==> config.mk <==
export PLATFORM = ihp-sg13g2
export DESIGN_NAME = div_iter_ctrl
export DESIGN_NICKNAME = d
export VERILOG_FILES = /design/src/rtl/div_iter_ctrl.sv
export SDC_FILE = /design/constraint.sdc
export NUM_CORES = 1
export LEC_CHECK = 0
export BUFFER_PORTS_ARGS = -buffer_cell sg13g2_buf_2
export CAP_MARGIN = 0
export CORE_MARGIN = 17
export CORE_UTILIZATION = 25
export CTS_BUF_LIST = sg13g2_buf_16
export DETAILED_ROUTE_END_ITERATION = 10
export GPL_ROUTABILITY_DRIVEN = 0
export PLACE_DENSITY = 0.5
export SYNTH_ARGS = -nofsm -noshare
export SYNTH_HDL_FRONTEND = slang
export SYNTH_SLANG_ARGS = --single-unit
==> constraint.sdc <==
create_clock -name clk -period 3.3 [get_ports clk]
set_input_delay 0 -clock clk [delete_from_list [all_inputs] [get_ports clk]]
set_output_delay 0 -clock clk [all_outputs]
set_load 0.05 [all_outputs]
==> src/rtl/div_iter_ctrl.sv <==
// div_iter_ctrl: multi-cycle signed/unsigned integer divider sequencer.
// A non-restoring division produces one quotient bit per cycle. A single
// fixup cycle then restores a negative partial remainder and applies the
// result signs. Results are handed to the consumer with a valid/ack
// handshake. busy_o stalls EX while an operation is in flight.
module div_iter_ctrl #(
    parameter int DATA_WIDTH = 32,
    parameter int CNT_WIDTH  = 6
) (
    input  logic                  clk,
    input  logic                  rst,
    input  logic                  start_i,
    input  logic                  signed_i,
    input  logic [DATA_WIDTH-1:0] dividend_i,
    input  logic [DATA_WIDTH-1:0] divisor_i,
    input  logic                  flush_i,
    output logic                  busy_o,
    output logic                  result_valid_o,
    input  logic                  result_ack_i,
    output logic [DATA_WIDTH-1:0] quotient_o,
    output logic [DATA_WIDTH-1:0] remainder_o
);

    typedef enum logic [1:0] {
        ST_IDLE  = 2'd0,
        ST_ITER  = 2'd1,
        ST_FIXUP = 2'd2,
        ST_DONE  = 2'd3
    } state_t;

    localparam logic [DATA_WIDTH-1:0] ALL_ONES = {DATA_WIDTH{1'b1}};
    localparam logic [DATA_WIDTH-1:0] ZERO_W   = {DATA_WIDTH{1'b0}};
    localparam logic [DATA_WIDTH-1:0] ONE_W    = {{(DATA_WIDTH-1){1'b0}}, 1'b1};
    localparam logic [DATA_WIDTH-1:0] MIN_INT  = {1'b1, {(DATA_WIDTH-1){1'b0}}};
    localparam logic [CNT_WIDTH-1:0]  CNT_ONE  = {{(CNT_WIDTH-1){1'b0}}, 1'b1};
    localparam logic [CNT_WIDTH-1:0]  CNT_ZERO = {CNT_WIDTH{1'b0}};
    localparam logic [CNT_WIDTH-1:0]  CNT_INIT = CNT_WIDTH'(DATA_WIDTH);

    // Two's complement negation with DATA_WIDTH-bit wrap.
    function automatic logic [DATA_WIDTH-1:0] negate(input logic [DATA_WIDTH-1:0] val);
        return ~val + ONE_W;
    endfunction

    // Magnitude of an operand; MIN_INT stays MIN_INT, read as unsigned.
    function automatic logic [DATA_WIDTH-1:0] magnitude(input logic [DATA_WIDTH-1:0] val,
                                                        input logic is_signed);
        logic [DATA_WIDTH-1:0] res;
        if (is_signed && val[DATA_WIDTH-1]) begin
            res = negate(val);
        end else begin
            res = val;
        end
        return res;
    endfunction

    state_t                state_q, state_d;
    logic [CNT_WIDTH-1:0]  cnt_q, cnt_d;
    logic [DATA_WIDTH:0]   prem_q, prem_d;     // signed partial remainder
    logic [DATA_WIDTH-1:0] quo_q, quo_d;       // dividend shifting out, quotient shifting in
    logic [DATA_WIDTH-1:0] dvsr_q, dvsr_d;
    logic                  q_neg_q, q_neg_d;
    logic                  r_neg_q, r_neg_d;
    logic [DATA_WIDTH-1:0] quot_res_q, quot_res_d;
    logic [DATA_WIDTH-1:0] rem_res_q, rem_res_d;
    logic                  busy_q, busy_d;
    logic                  valid_q, valid_d;

    logic [DATA_WIDTH:0]   shifted_s;
    logic [DATA_WIDTH:0]   step_s;
    logic [DATA_WIDTH:0]   dvsr_ext_s;
    logic [DATA_WIDTH-1:0] rem_fix_s;
    logic                  a_neg_s;
    logic                  b_neg_s;

    // State, datapath and output registers with synchronous reset.
    always_ff @(posedge clk) begin
        if (rst) begin
            state_q    <= ST_IDLE;
            cnt_q      <= CNT_ZERO;
            prem_q     <= {(DATA_WIDTH+1){1'b0}};
            quo_q      <= ZERO_W;
            dvsr_q     <= ZERO_W;
            q_neg_q    <= 1'b0;
            r_neg_q    <= 1'b0;
            quot_res_q <= ZERO_W;
            rem_res_q  <= ZERO_W;
            busy_q     <= 1'b0;
            valid_q    <= 1'b0;
        end else begin
            state_q    <= state_d;
            cnt_q      <= cnt_d;
            prem_q     <= prem_d;
            quo_q      <= quo_d;
            dvsr_q     <= dvsr_d;
            q_neg_q    <= q_neg_d;
            r_neg_q    <= r_neg_d;
            quot_res_q <= quot_res_d;
            rem_res_q  <= rem_res_d;
            busy_q     <= busy_d;
            valid_q    <= valid_d;
        end
    end

    // Next-state, one non-restoring step, fixup and result capture.
    always_comb begin
        state_d    = state_q;
        cnt_d      = cnt_q;
        prem_d     = prem_q;
        quo_d      = quo_q;
        dvsr_d     = dvsr_q;
        q_neg_d    = q_neg_q;
        r_neg_d    = r_neg_q;
        quot_res_d = quot_res_q;
        rem_res_d  = rem_res_q;

        a_neg_s    = signed_i & dividend_i[DATA_WIDTH-1];
        b_neg_s    = signed_i & divisor_i[DATA_WIDTH-1];

        // Shift {rem,quo} left; the sign of the old remainder picks sub or add.
        // The (DATA_WIDTH+1)-bit wrap is harmless: the true result always fits.
        dvsr_ext_s = {1'b0, dvsr_q};
        shifted_s  = {prem_q[DATA_WIDTH-1:0], quo_q[DATA_WIDTH-1]};
        if (prem_q[DATA_WIDTH]) begin
            step_s = shifted_s + dvsr_ext_s;
        end else begin
            step_s = shifted_s - dvsr_ext_s;
        end

        // Final remainder lies in [0, divisor) so DATA_WIDTH bits suffice.
        if (prem_q[DATA_WIDTH]) begin
            rem_fix_s = prem_q[DATA_WIDTH-1:0] + dvsr_q;
        end else begin
            rem_fix_s = prem_q[DATA_WIDTH-1:0];
        end

        if (flush_i) begin
            state_d = ST_IDLE;
        end else begin
            case (state_q)
                ST_IDLE: begin
                    if (start_i) begin
                        quo_d   = magnitude(dividend_i, signed_i);
                        dvsr_d  = magnitude(divisor_i, signed_i);
                        prem_d  = {(DATA_WIDTH+1){1'b0}};
                        cnt_d   = CNT_INIT;
                        q_neg_d = a_neg_s ^ b_neg_s;
                        r_neg_d = a_neg_s;
                        if (divisor_i == ZERO_W) begin
                            quot_res_d = ALL_ONES;
                            rem_res_d  = dividend_i;
                            state_d    = ST_DONE;
                        end else if (signed_i && (dividend_i == MIN_INT) &&
                                     (divisor_i == ALL_ONES)) begin
                            quot_res_d = MIN_INT;
                            rem_res_d  = ZERO_W;
                            state_d    = ST_DONE;
                        end else begin
                            state_d = ST_ITER;
                        end
                    end else begin
                        state_d = ST_IDLE;
                    end
                end
                ST_ITER: begin
                    prem_d = step_s;
                    quo_d  = {quo_q[DATA_WIDTH-2:0], ~step_s[DATA_WIDTH]};
                    cnt_d  = cnt_q - CNT_ONE;
                    if (cnt_q == CNT_ONE) begin
                        state_d = ST_FIXUP;
                    end else begin
                        state_d = ST_ITER;
                    end
                end
                ST_FIXUP: begin
                    quot_res_d = q_neg_q ? negate(quo_q) : quo_q;
                    rem_res_d  = r_neg_q ? negate(rem_fix_s) : rem_fix_s;
                    state_d    = ST_DONE;
                end
                ST_DONE: begin
                    if (result_ack_i) begin
                        state_d = ST_IDLE;
                    end else begin
                        state_d = ST_DONE;
                    end
                end
                default: begin
                    state_d = ST_IDLE;
                end
            endcase
        end

        busy_d  = (state_d != ST_IDLE);
        valid_d = (state_d == ST_DONE);
    end

    assign busy_o         = busy_q;
    assign result_valid_o = valid_q;
    assign quotient_o     = quot_res_q;
    assign remainder_o    = rem_res_q;

endmodule
# --- Yosys cells after proc, flatten, opt, wreduce, memory -nomap -nowiden ---
# Cells that the tools add are included.
word_totals:
  register_bits: 173
  in_bits: 70
  out_inout_bits: 66
  wordCells: 76
classes:
  n_addsub: 8
  eq_ne: 9
  n_mux: 27
  n_bitwise: 9
  reduce_logical: 12
op_table:
  columns: ["op", "n"]
  rows:
  - ["$mux W32", 12]
  - ["$pmux W32 S2", 3]
  - ["$add A32 B1 Y32 const B", 4]
  - ["$not A32 Y32", 4]
  - ["$mux W33", 2]
  - ["$pmux W33 S2", 1]
  - ["$eq A32 B32 Y1 const B", 2]
  - ["$add A33 B32 Y33", 1]
  - ["$sub A33 B32 Y33", 1]
  - ["$add A32 B32 Y32", 1]
  - ["$logic_not A32 Y1", 1]
  - ["$mux W2", 6]
  - ["$pmux W6 S2", 1]
  - ["$pmux W2 S4", 1]
  - ["$eq A2 B2 Y1 const B", 3]
  - ["$eq A6 B1 Y1 const B", 1]
  - ["$mux W6", 1]
  - ["$reduce_and A3 Y1", 2]
  - ["$reduce_bool A2 Y1", 3]
  - ["$sub A6 B1 Y6 const B", 1]
  - ["$logic_and A1 B1 Y1", 4]
  - ["$reduce_and A4 Y1", 1]
  - ["$ne A3 B3 Y1 const B", 1]
  - ["$and A1 B1 Y1", 2]
  - ["5 further kinds", 6]

# --- Logic depth before layout (Yosys ltp) ---
# Gate-level depths: netlist of run 1.
logic_depth:
  ltp_word: 9
  depth_mapped: 28
  depth_no_buf: 19

# --- Worst setup path before layout of run 1 ---
# Ideal clock, no wire load.
synth_path:
  path_kind: "flip-flop to flip-flop"
  from: "reg prem_q[0]"
  to: "reg rem_res_q[31], in the netlist remainder_o[31]"
  setup_time_ps: 138
  arrival_ps: 3103
  setup_slack_ps: 59
  stages_incl_launch_ff: 25
  n_path_buf: 5
  period_less_slack_ps: 3241
  path_cell_list: "dfrbpq_1 -> buf_8 -> a22oi_1 -> buf_4 -> nor4_2 -> mux2_1 -> a221oi_1 -> and4_1 -> o21ai_1 -> nor4_2 -> nand4_1 -> o21ai_1 -> buf_2 -> nand4_1 -> nor3_2 -> nor2_2 -> or4_1 -> buf_4 -> or2_1 -> buf_2 -> or3_1 -> o21ai_1 -> o21ai_1 -> xnor2_1 -> a221oi_1"
synth_via:
  elab_chain_len: 6
synth_rtl:
  columns: ["element", "line", "text"]
  rows:
  - ["from (decl)", "58", "logic [DATA_WIDTH:0] prem_q, prem_d;"]
  - ["from (signal assigned)", "80", "prem_q <= {(DATA_WIDTH+1){1'b0}};"]
  - ["from (signal assigned)", "92", "prem_q <= prem_d;"]
  - ["$add A32 B32 Y32", "131", "rem_fix_s = prem_q[DATA_WIDTH-1:0] + dvsr_q;"]
  - ["$mux W32 (*)", "130", "if (prem_q[DATA_WIDTH]) begin"]
  - ["$not A32 Y32", "41", "return ~val + ONE_W;"]
  - ["$add A32 B1 Y32", "41", null]
  - ["$mux W32 (*)", "176", "rem_res_d = r_neg_q ? negate(rem_fix_s) : rem_fix_s;"]
  - ["$pmux W32 S2 (*)", "139", "case (state_q)"]
  - ["to (signal assigned)", "98", "rem_res_q <= rem_res_d;"]
  - ["to (decl)", "64", "logic [DATA_WIDTH-1:0] rem_res_q, rem_res_d;"]
# Mark *: on every way between the ends. The rest lies on a longest branch, timed or not.
# A chain may end at the register's enable or synchronous reset.

# --- Worst setup path after layout of run 1 ---
layout_path:
  from: "reg dvsr_q[3]"
  to: "reg rem_res_q[30], in the netlist remainder_o[30]"
layout_via:
  elab_chain_len: 6
layout_rtl:
  columns: ["element", "line", "text"]
  rows:
  - ["from (decl)", "60", "logic [DATA_WIDTH-1:0] dvsr_q, dvsr_d;"]
  - ["from (signal assigned)", "94", "dvsr_q <= dvsr_d;"]
  - ["$add A32 B32 Y32 (*)", "131", null]
  - ["$mux W32 (*)", "130", null]
  - ["$not A32 Y32", "41", null]
  - ["$add A32 B1 Y32", "41", null]
  - ["$mux W32 (*)", "176", null]
  - ["$pmux W32 S2 (*)", "139", null]
# Marked as above.

==> results of run 1 <==
## synth_stat cells (all sizes together), types with 53 or more instances
cell	instances
nor2	312
o21ai	176
xor2	74
xnor2	182
a22oi	91
buf	328
a21oi	233
inv	90
nor3	114
nand3	59
dfrbpq	173
a221oi	63
nand2	321
and2	53
nand2b	55
## power groups by stage
stage | combinational, mW | clock, mW | sequential [mW]
6_report | 1.55 | 3.07 | 3.03
5_1_grt | 1.72 | 3.21 | 3.04
4_1_cts | 1.50 | 3.11 | 3.03
3_5_place_dp | 1.41 | 0 | 3.05
3_3_place_gp | 1.41 | 0 | 3.05
2_1_floorplan | 1.01 | 0 | 3.00
## state kept, by name (all words and copies together) (netlist names)
register	count
busy_o	1
cnt_q	6
dvsr_q	32
prem_q	33
q_neg_q	1
quo_q	32
quotient_o	32
r_neg_q	1
remainder_o	32
result_valid_o	1
state_q	2
## worst min-delay path, delay by kind of cell
kind / cells / cell delay [ns]
buffers and inverters: 1 / 0.07
xor gates and xnor gates: 1 / 0.11
AOI/OAI and AO/OA: 1 / 0.11
## cell type report
type / count / area [sq um] / share of cell area
Tie cell: 173 / 1260 / 0.0321
Timing Repair Buffer: 774 / 6810 / 0.174
Inverter: 90 / 490 / 0.0125
Sequential cell: 173 / 8490 / 0.217
Multi-Input combinational cell: 1971 / 19800 / 0.506
Clock inverter: 13 / 70.8 / 0.00181
Clock buffer: 49 / 2220 / 0.0568
## how the worst min path moves through the flow
stage | startpoint | end | slack, ns | depth (start not counted)
floorplan | dividend_i[18] | remainder_o[18] | 0.11 | 2
global placement | dividend_i[18] | remainder_o[18] | 0.21 | 3
detailed placement | dividend_i[18] | remainder_o[18] | 0.22 | 3
CTS | dividend_i[25] | remainder_o[25] | 0.001 | 4
global route | divisor_i[5] | dvsr_q[5] | 0.01 | 3
finish | divisor_i[5] | dvsr_q[5] | 0.02 | 3
## what timing repair did
action	in CTS	in global routing
resized for setup	20	57
setup buffers	39	74
setup endpoints to repair	10	72
gates cloned	0	0
hold endpoints to repair	55	0
pin swaps	14	98
hold buffers	51	0
## routing by layer
metal | global-route usage | wire length [microns]
Metal5 | 0 | 3
Metal4 | 0.000526 | 2140
Metal3 | 0.134 | 43000
Metal2 | 0.161 | 41400
## metrics by stage
stage | instance area (sq um) | setup TNS [ns]
floorplan | 32700 | 0
global placement | 34900 | -0.654
detailed placement | 34900 | -0.792
CTS | 38400 | 0
global route | 39100 | -2.88
finish | 39100 | -0.0263
## kinds of logic after synthesis
| logic type | share of synthesized area |
|---|---|
| multiplexers | 0.00693 |
| buffers and inverters | 0.109 |
| other | 0.000231 |
| AO/OA/AOI/OAI | 0.190 |
| flip-flops | 0.270 |
| XOR/XNOR | 0.118 |
| AND/OR/NAND/NOR | 0.306 |
==> out/qor.csv, run 1 <==
stage,metric,value,unit
die,initial core utilization,0.253,
sta,final setup fails,1,
job,max_cap viols,0,
cts,number of buffers created by CTS,49,
finish,# nets final,3302,
finish,final core occ,0.315,
die,Placeable Area,124000,sq um
critical_path,Worst Path Max Fanout,4,
critical_path,CP endpoint kind,flop,
finish,ant diodes,0,
drt,drt total wl,86600,microns
synthesis,"top cells by area, synth","dfrbpq_1 (27%), xnor2_1 (8.4%), nand2_1 (7.4%)",
global_routing,first-pass GRT wire length,130000,microns
cts,htree depth,5,
sta,Max transition margin,0.767,
pwr,Pwr Density,196,nW/um^2
cts,clock-pin slew on the worst setup and hold paths,0.03,ns
critical_path,critical path type,reg -> reg,
critical_path,reg2reg start,dvsr_q[3],
finish,FILL cells,8583,
die,row count,93,
drt,Antenna Nets Post-Route,0,
placed_design,pre-CTS setup slack,-0.220,ns
cts,Sink Count,173,
drt,Remaining DRCs,0,
synthesis,sequential fraction of the synthesis area,0.270,
synthesis,Yosys warnings,1,
worst_hold_path,worst hold path type,in -> reg,
critical_path,worst reg2reg path depth,23,
die,I/O pins,136,
finish,area delta synth->final,24.5,%
sta,worst slew pin tran,0.585,ns
critical_path,crit-path cells,buf_8 > a22oi_1 > buf_1 > o21ai_1 > o21ai_1 > a21o_1 > nand3_1 > xnor2_1 > nor4_2 > buf_1 > nand4_1 > o21ai_1 > nand4_1 > nor3_2 > nor2_2 > or4_1 > or2_1 > or3_1 > o21ai_1 > buf_1 > xor2_1 > a221oi_1 > nor2_1,
drt,via count,18700,
die,Die Footprint,151000,sq um
drt,drt first pass iters,5,
synthesis,Post-Syn Area,31400,sq um
sta,fin crit share,1.01,
sta,hold_ws,0.0248,ns
sta,Final Critical Period,3.33,ns
synthesis,Synth Instances,2563,
critical_path,Critical Path End,remainder_o[30],
cts,CTS tree,built,
drt,Starting DRT DRC Count,1030,
sta,Max Clock Skew,0.00861,ns
sta,max-fanout violation count,1,
critical_path,R2R Path End,remainder_o[30],
placed_design,PortBufs,135,
outcome,failing checks,"max-fanout violations, negative setup slack",
critical_path,CP arrival,3.51,ns
synthesis,leading register cell type out of synthesis,dfrbpq_1,
global_routing,gr ovfl total,0,
pwr,sw frac,0.242,
critical_path,Top Family by Delay on Critical Path,simple AND/OR/NAND/NOR gates,
synthesis,number of synthesized register bits,173,
critical_path,Reg2Reg Setup Slack,-0.03,ns
drt,wire per inst,26.7,microns
pwr,Pleak,5470,nW
drt,vias per cell,5.77,
pwr,combinational power share,0.203,
outcome,status,"finished, violations left",
die,Die X,388,microns
pwr,total power,7.65,mW
global_routing,number of global-route vias before repair,18900,
sta,max-slew violations,0,
finish,fin cells,3243,
critical_path,CP startpoint,dvsr_q[3],
finish,share of layout cells above drive strength 1,0.109,
critical_path,CP Launch Type,flop,
global_routing,GRT Total Usage,0.0734,
critical_path,Crit-path slowest cell,dfrbpq_2,
cts,Worst-Skew Late Latency,0.31,ns
global_routing,antenna violations before repair,0,
critical_path,Worst path depth,23,
die,# Taps,0,
pwr,Peak VDD IR,0.00627,V
sta,final hold viol count,0,
placed_design,Inst Count DP,3036,
pwr,clock network power share,0.401,
synthesis,Synth cell types,36,
cts,CTS root buf,buf_16,
critical_path,CP required,3.49,ns
pwr,P_int,5.79,mW
sta,Max Fclk,0.301,GHz
critical_path,CP Buf/Inv Count,4,
pwr,sequential share of power,0.396,
critical_path,CP most frequent cell,o21ai_1,
synthesis,cell taking the most area after synthesis,dfrbpq_1,
die,Chip Height,388,microns
finish,most frequent cells in the layout,"buf_1 (500), nand2_1 (319), nor2_1 (297)",
synthesis,synthesized area per cell,12.3,sq um
sta,RSZ-0062 raised after global routing,yes,
pwr,NetSw,1.85,mW
global_routing,largest net degree at the start of global routing,17,
critical_path,highest cell delay on the worst timing path,0.21,ns
cts,Max clock buf depth,3,
sta,fin worst setup slack,-0.0263,ns
placed_design,Post-DP HPWL,70600,microns
synthesis,post-synth top area share,0.270,
finish,"most common cell after layout, fill and taps aside",buf_1,
Note: power is estimated with default switching activity, not from simulation.
==> run 2: changes to the inputs <==
- PLACE_DENSITY: 0.5 -> 0.49
- clock period: 3.3 -> 3.7 ns (I/O delays scaled with it)
==> run 2 against run 1 <==
The run ends with max-fanout violations unresolved. Clock skew grew 0.024 ns. Clock power down 11%. Utilization shrank 1.1 points. Sequential share of layout area is 0.75 points higher. Final area fell by 3.4%. Global-route usage shrank 0.084 points. Via count decreased by 2.7%. Critical endpoint is now remainder_o[11]. Largest power group unchanged.
==> out/qor.csv, run 2 (synthesis results as in run 1) <==
stage,metric,value,unit
outcome,status,"finished, violations left",
outcome,failing checks,max-fanout violations,
cts,Max clock buf depth,3,
sta,max-slew violations,0,
finish,area delta synth->final,20.3,%
finish,"Design Area, Final",37800,sq um
drt,Starting DRT DRC Count,877,
sta,RSZ-0062 raised after global routing,yes,
sta,max-fanout violation count,1,
sta,fin worst setup slack,0.223,ns
cts,CTS root buf,buf_16,
critical_path,R2R Path End,remainder_o[30],
die,Die X,388,microns
sta,Max Fclk,0.288,GHz
sta,Max Clock Skew,0.0329,ns
critical_path,worst reg2reg path depth,23,
die,row count,93,
finish,max reg flops,33,
pwr,sequential share of power,0.400,
critical_path,Critical Path End,remainder_o[11],
critical_path,CP arrival,3.66,ns
sta,worst slew pin tran,0.747,ns
pwr,sw frac,0.240,
critical_path,Reg2Reg Setup Slack,0.26,ns
drt,Remaining DRCs,0,
die,# Taps,0,
die,Die Footprint,151000,sq um
critical_path,CP most frequent cell,nor4_2,
global_routing,GR Layer Usage Metal4,0,
finish,# nets final,3157,
finish,"most common cell after layout, fill and taps aside",buf_1,
critical_path,reg2reg start,dvsr_q[1],
drt,drt first pass iters,4,
drt,vias per cell,5.88,
placed_design,Post-DP HPWL,70400,microns
global_routing,first-pass GRT wire length,128000,microns
global_routing,busiest layer in global routing,Metal2,
worst_hold_path,worst hold path type,in -> reg,
critical_path,CP Buf/Inv Count,5,
critical_path,crit-path cells,dlygate4sd3_1 > buf_2 > nor4_2 > nand4_1 > nor4_2 > nand4_1 > buf_2 > nor4_2 > nand3_1 > nor4_2 > nor2b_1 > nor2b_2 > nand2b_2 > or2_1 > or4_1 > nor2_2 > o21ai_1 > nand2b_2 > and2_1 > buf_1 > buf_1 > nand2_1 > a21oi_1,
critical_path,Top Family by Delay on Critical Path,simple AND/OR/NAND/NOR gates,
job,max_cap viols,0,
critical_path,CP endpoint kind,flop,
pwr,Pwr Density,179,nW/um^2
cts,Sink Count,173,
drt,via count,18200,
critical_path,CP Launch Type,input port,
pwr,Pleak,5550,nW
die,Chip Height,388,microns
finish,share of layout cells above drive strength 1,0.0943,
global_routing,largest net degree at the start of global routing,17,
drt,Antenna Nets Post-Route,0,
global_routing,GRT Metal2 Usage,0.156,
critical_path,Crit-path slowest cell,dlygate4sd3_1,
global_routing,antenna violations before repair,1,
finish,ant diodes,0,
finish,Reg with most FFs,prem_q,
critical_path,CP required,3.88,ns
pwr,clock network power share,0.405,
global_routing,GRT Total Usage,0.0726,
pwr,combinational power share,0.195,
critical_path,Worst Path Max Fanout,6,
die,initial core utilization,0.253,
sta,Max transition margin,0.702,
drt,drt total wl,85900,microns
global_routing,Metal3 GRT Util,0.135,
pwr,Peak VDD IR,0.00607,V
placed_design,area of placed instances,34100,sq um
critical_path,CP startpoint,divisor_i[0],
cts,CTS tree,built,
die,Placeable Area,124000,sq um
global_routing,gr ovfl total,0,
pwr,P_int,5.12,mW
sta,fin crit share,0.940,
finish,most frequent cells in the layout,"buf_1 (374), nand2_1 (321), nor2_1 (303)",
die,I/O pins,136,
sta,final hold viol count,0,
placed_design,pre-CTS setup slack,0.0229,ns
cts,htree depth,5,
critical_path,Worst path depth,23,
cts,number of buffers created by CTS,49,
placed_design,PortBufs,135,
critical_path,highest cell delay on the worst timing path,0.36,ns
sta,final setup fails,0,
cts,Worst-Skew Late Latency,0.33,ns
sta,Final Critical Period,3.48,ns
drt,wire per inst,27.7,microns
cts,clock-pin slew on the worst setup and hold paths,0.02,ns
pwr,NetSw,1.62,mW
global_routing,number of global-route vias before repair,18500,
critical_path,critical path type,in -> reg,
## run 2: cell types whose count changed in the layout (fill, tap and decap cells not counted), sizes merged
cell / previous run / this run
dlygate4sd3: 51 / 61
buf: 772 / 617
## run 2: worst reg2reg max path: cells and delay by family, from the launching register on
kind / cells / stage delay, ns
DFF: 1 / 0.22
xor gates and xnor gates: 1 / 0.12
and+or+nand+nor: 13 / 1.89
AOI/OAI and AO/OA: 5 / 0.60
buffers and inverters: 4 / 0.45
## run 2: metal layers
layer	vias to the layer above	wire length (microns)
Metal1	9661	-
Metal2	8257	41400
Metal3	296	43300
Metal4	6	1250
Metal5	-	29
## run 2: timing repair
item,4_1_cts,5_1_grt
gates resized for setup,0,32
hold buffers,53,8
setup buffers,0,31
hold endpoints to repair,54,9
setup endpoints to repair,0,71
## run 2: power groups by stage
stage | sequential, mW | clock (mW) | combinational, mW
finish | 2.70 | 2.73 | 1.32
global route | 2.71 | 2.87 | 1.46
CTS | 2.70 | 2.77 | 1.27
detailed placement | 2.72 | 0 | 1.23
global placement | 2.72 | 0 | 1.24
floorplan | 2.67 | 0 | 0.905
## run 2: layout make-up
class	instances	area (sq um)
Timing Repair Buffer	629	5660
Inverter	90	492
Fill cell	8641	86600
Multi-Input combinational cell	1971	19600
Clock buffer	49	2220
Sequential cell	173	8480
Clock inverter	13	70.8
Tie cell	173	1260
## run 2: worst min path at each step
stage,from,endpoint,slack (ns),cells past startpoint
2_1_floorplan,dividend_i[18],remainder_o[18],0.11,2
3_3_place_gp,rst,quo_q[24],0.21,2
3_5_place_dp,rst,quo_q[24],0.22,2
4_1_cts,dividend_i[12],remainder_o[12],0.003,4
5_1_grt,dividend_i[11],remainder_o[11],0.005,5
6_report,dividend_i[2],remainder_o[2],0.05,4
## run 2: stage by stage
stage	power [mW]	std cells	setup TNS, ns	hold slack [ns]	util
floorplan	3.58	2735	0	0.105	-
global placement	3.96	2945	-0.00279	0.213	0.274
detailed placement	3.95	2945	0	0.215	0.274
CTS	6.75	3060	0	0.00346	0.299
global route	7.04	3098	-0.245	0.00487	0.304
finish	6.75	3098	0	0.0548	0.304
==> run 3: changes to the inputs <==
- CORE_MARGIN: 17 -> 22
- CORE_UTILIZATION: 25 -> 35
- PLACE_DENSITY: 0.49 -> 0.61
==> run 3 against run 2 <==
The flow still finishes with violations (max-fanout violations). Clock-buffer cell count is the same. Wire length shrank 2.7%. Clock power is essentially flat. Clock skew shrank 0.010 ns. Hold slack lost 0.015 ns. Sequential power is essentially flat. Critical path type is now reg -> reg.
==> out/qor.csv, run 3 (synthesis results as in run 1) <==
stage,metric,value,unit
die,Chip Height,344,microns
global_routing,gr ovfl total,0,
pwr,NetSw,1.59,mW
global_routing,antenna violations before repair,0,
finish,area delta synth->final,17.8,%
sta,RSZ-0062 raised after global routing,yes,
critical_path,Reg2Reg Setup Slack,0.16,ns
sta,Max Clock Skew,0.0228,ns
drt,wire per inst,27.6,microns
finish,ant diodes,0,
pwr,P_int,5.07,mW
outcome,status,"finished, violations left",
critical_path,CP Launch Type,flop,
pwr,clock network power share,0.406,
die,Die X,344,microns
pwr,sequential share of power,0.406,
drt,via count,19200,
cts,clock-pin slew on the worst setup and hold paths,0.02,ns
drt,vias per cell,6.35,
pwr,Pleak,3430,nW
finish,Multi-input gate area,19600,sq um
cts,htree depth,5,
die,initial core utilization,0.352,
cts,CTS tree,built,
cts,Worst-Skew Late Latency,0.31,ns
die,Die Footprint,118000,sq um
critical_path,CP arrival,3.71,ns
finish,most frequent cells in the layout,"buf_1 (340), nand2_1 (321), nor2_1 (306)",
finish,"most common cell after layout, fill and taps aside",buf_1,
global_routing,first-pass GRT wire length,125000,microns
outcome,failing checks,max-fanout violations,
pwr,Peak VDD IR,0.00915,V
finish,# nets final,3088,
critical_path,Worst Path Max Fanout,8,
finish,fin cells,3029,
drt,Starting DRT DRC Count,1492,
cts,Sink Count,173,
critical_path,worst reg2reg path depth,24,
finish,Reg with most FFs,prem_q,
sta,max-slew violations,0,
worst_hold_path,hold path cells,4,
sta,worst slew pin tran,0.726,ns
drt,Remaining DRCs,0,
drt,drt first pass iters,5,
die,# Taps,0,
worst_hold_path,worst hold path type,in -> reg,
finish,share of layout cells above drive strength 1,0.0888,
critical_path,critical path type,reg -> reg,
pwr,sw frac,0.239,
sta,final hold viol count,0,
cts,Max clock buf depth,3,
pwr,total power,6.66,mW
drt,Antenna Nets Post-Route,0,
cts,number of buffers created by CTS,49,
critical_path,CP required,3.86,ns
placed_design,Post-DP HPWL,67700,microns
sta,Max transition margin,0.711,
cts,CTS root buf,buf_16,
global_routing,number of global-route vias before repair,18100,
global_routing,GRT Total Usage,0.0903,
global_routing,largest net degree at the start of global routing,17,
die,Placeable Area,89300,sq um
sta,fin crit share,0.958,
sta,Final Critical Period,3.54,ns
finish,FILL cells,5749,
job,max_cap viols,0,
die,I/O pins,136,
sta,max-fanout violation count,1,
finish,register area,8480,sq um
finish,max reg flops,33,
placed_design,Inst Count DP,2905,
critical_path,CP endpoint kind,flop,
pwr,combinational power share,0.188,
sta,final setup fails,0,
die,row count,79,
drt,drt total wl,83600,microns
pwr,Pwr Density,180,nW/um^2
placed_design,PortBufs,135,
sta,Max Fclk,0.282,GHz
run 3: worst max-delay path, stage by stage, from the launching register on:
cell and delay [ns]:
dfrbpq_2 0.24, a22oi_1 0.15, a221oi_1 0.16, and2_1 0.13, a221oi_1 0.07, buf_2 0.10
buf_1 0.14, or4_1 0.27, a221oi_1 0.20, nor4_2 0.11, buf_1 0.09, a221oi_1 0.18
nand4_1 0.14, buf_2 0.12, nor3_2 0.11, nor2_2 0.06, or4_1 0.24, or2_1 0.13
or3_1 0.16, o21ai_1 0.14, buf_1 0.11, xor2_1 0.11, a221oi_1 0.08, buf_2 0.10
nor2_1 0.06
run 3: power groups by stage:
stage               registers [mW]  clock network [mW]  logic, mW
floorplan                     2.67                   0      0.905
global placement              2.72                   0       1.16
detailed placement            2.72                   0       1.18
CTS                           2.70                2.74       1.21
global route                  2.71                2.82       1.37
finish                        2.70                2.70       1.25
run 3: area by class of cell:
| cell class | instances | area share |
|---|---|---|
| Clock buffer | 49 | 0.0601 |
| Clock inverter | 13 | 0.00191 |
| Inverter | 90 | 0.0132 |
| Multi-Input combinational cell | 1971 | 0.530 |
| Sequential cell | 173 | 0.229 |
| Tie cell | 173 | 0.0339 |
| Timing Repair Buffer | 560 | 0.132 |
run 3: final timing paths:
path | startpoint | to
max reg2reg | dvsr_q[5] | remainder_o[30]
min | dividend_i[28] | remainder_o[28]
min reg2reg | quotient_o[18] | quotient_o[18]
max | dvsr_q[5] | remainder_o[30]
run 3: repair_timing:
item | in CTS | in global routing
hold buffers | 41 | 6
resized for setup | 1 | 21
endpoints found under the setup margin | 1 | 66
setup buffers | 0 | 15
gates cloned | 0 | 0
hold endpoints to repair | 42 | 6
pin swaps | 0 | 14
run 3: routing by layer:
metal / vias up / track usage / routed length [microns]
Metal3: 865 / 0.133 / 34100
Metal4: 9 / 0.00340 / 6160
Metal2: 8837 / 0.237 / 43300
Metal5: - / 0 / 51
Metal1: 9510 / - / -
run 3: metrics by stage:
stage	hold slack (ns)	setup slack [ns]	setup TNS (ns)	util	cell area, sq um
final	0.0396	0.157	0	0.414	37000
after global routing	0.000626	-0.0458	-0.177	0.414	37000
after CTS	0.000463	0.0688	0	0.411	36700
after detailed placement	0.216	-0.0346	-0.302	0.377	33700
after global placement	0.209	0.0667	0	0.377	33700
after floorplan	0.105	0.459	0	-	32700
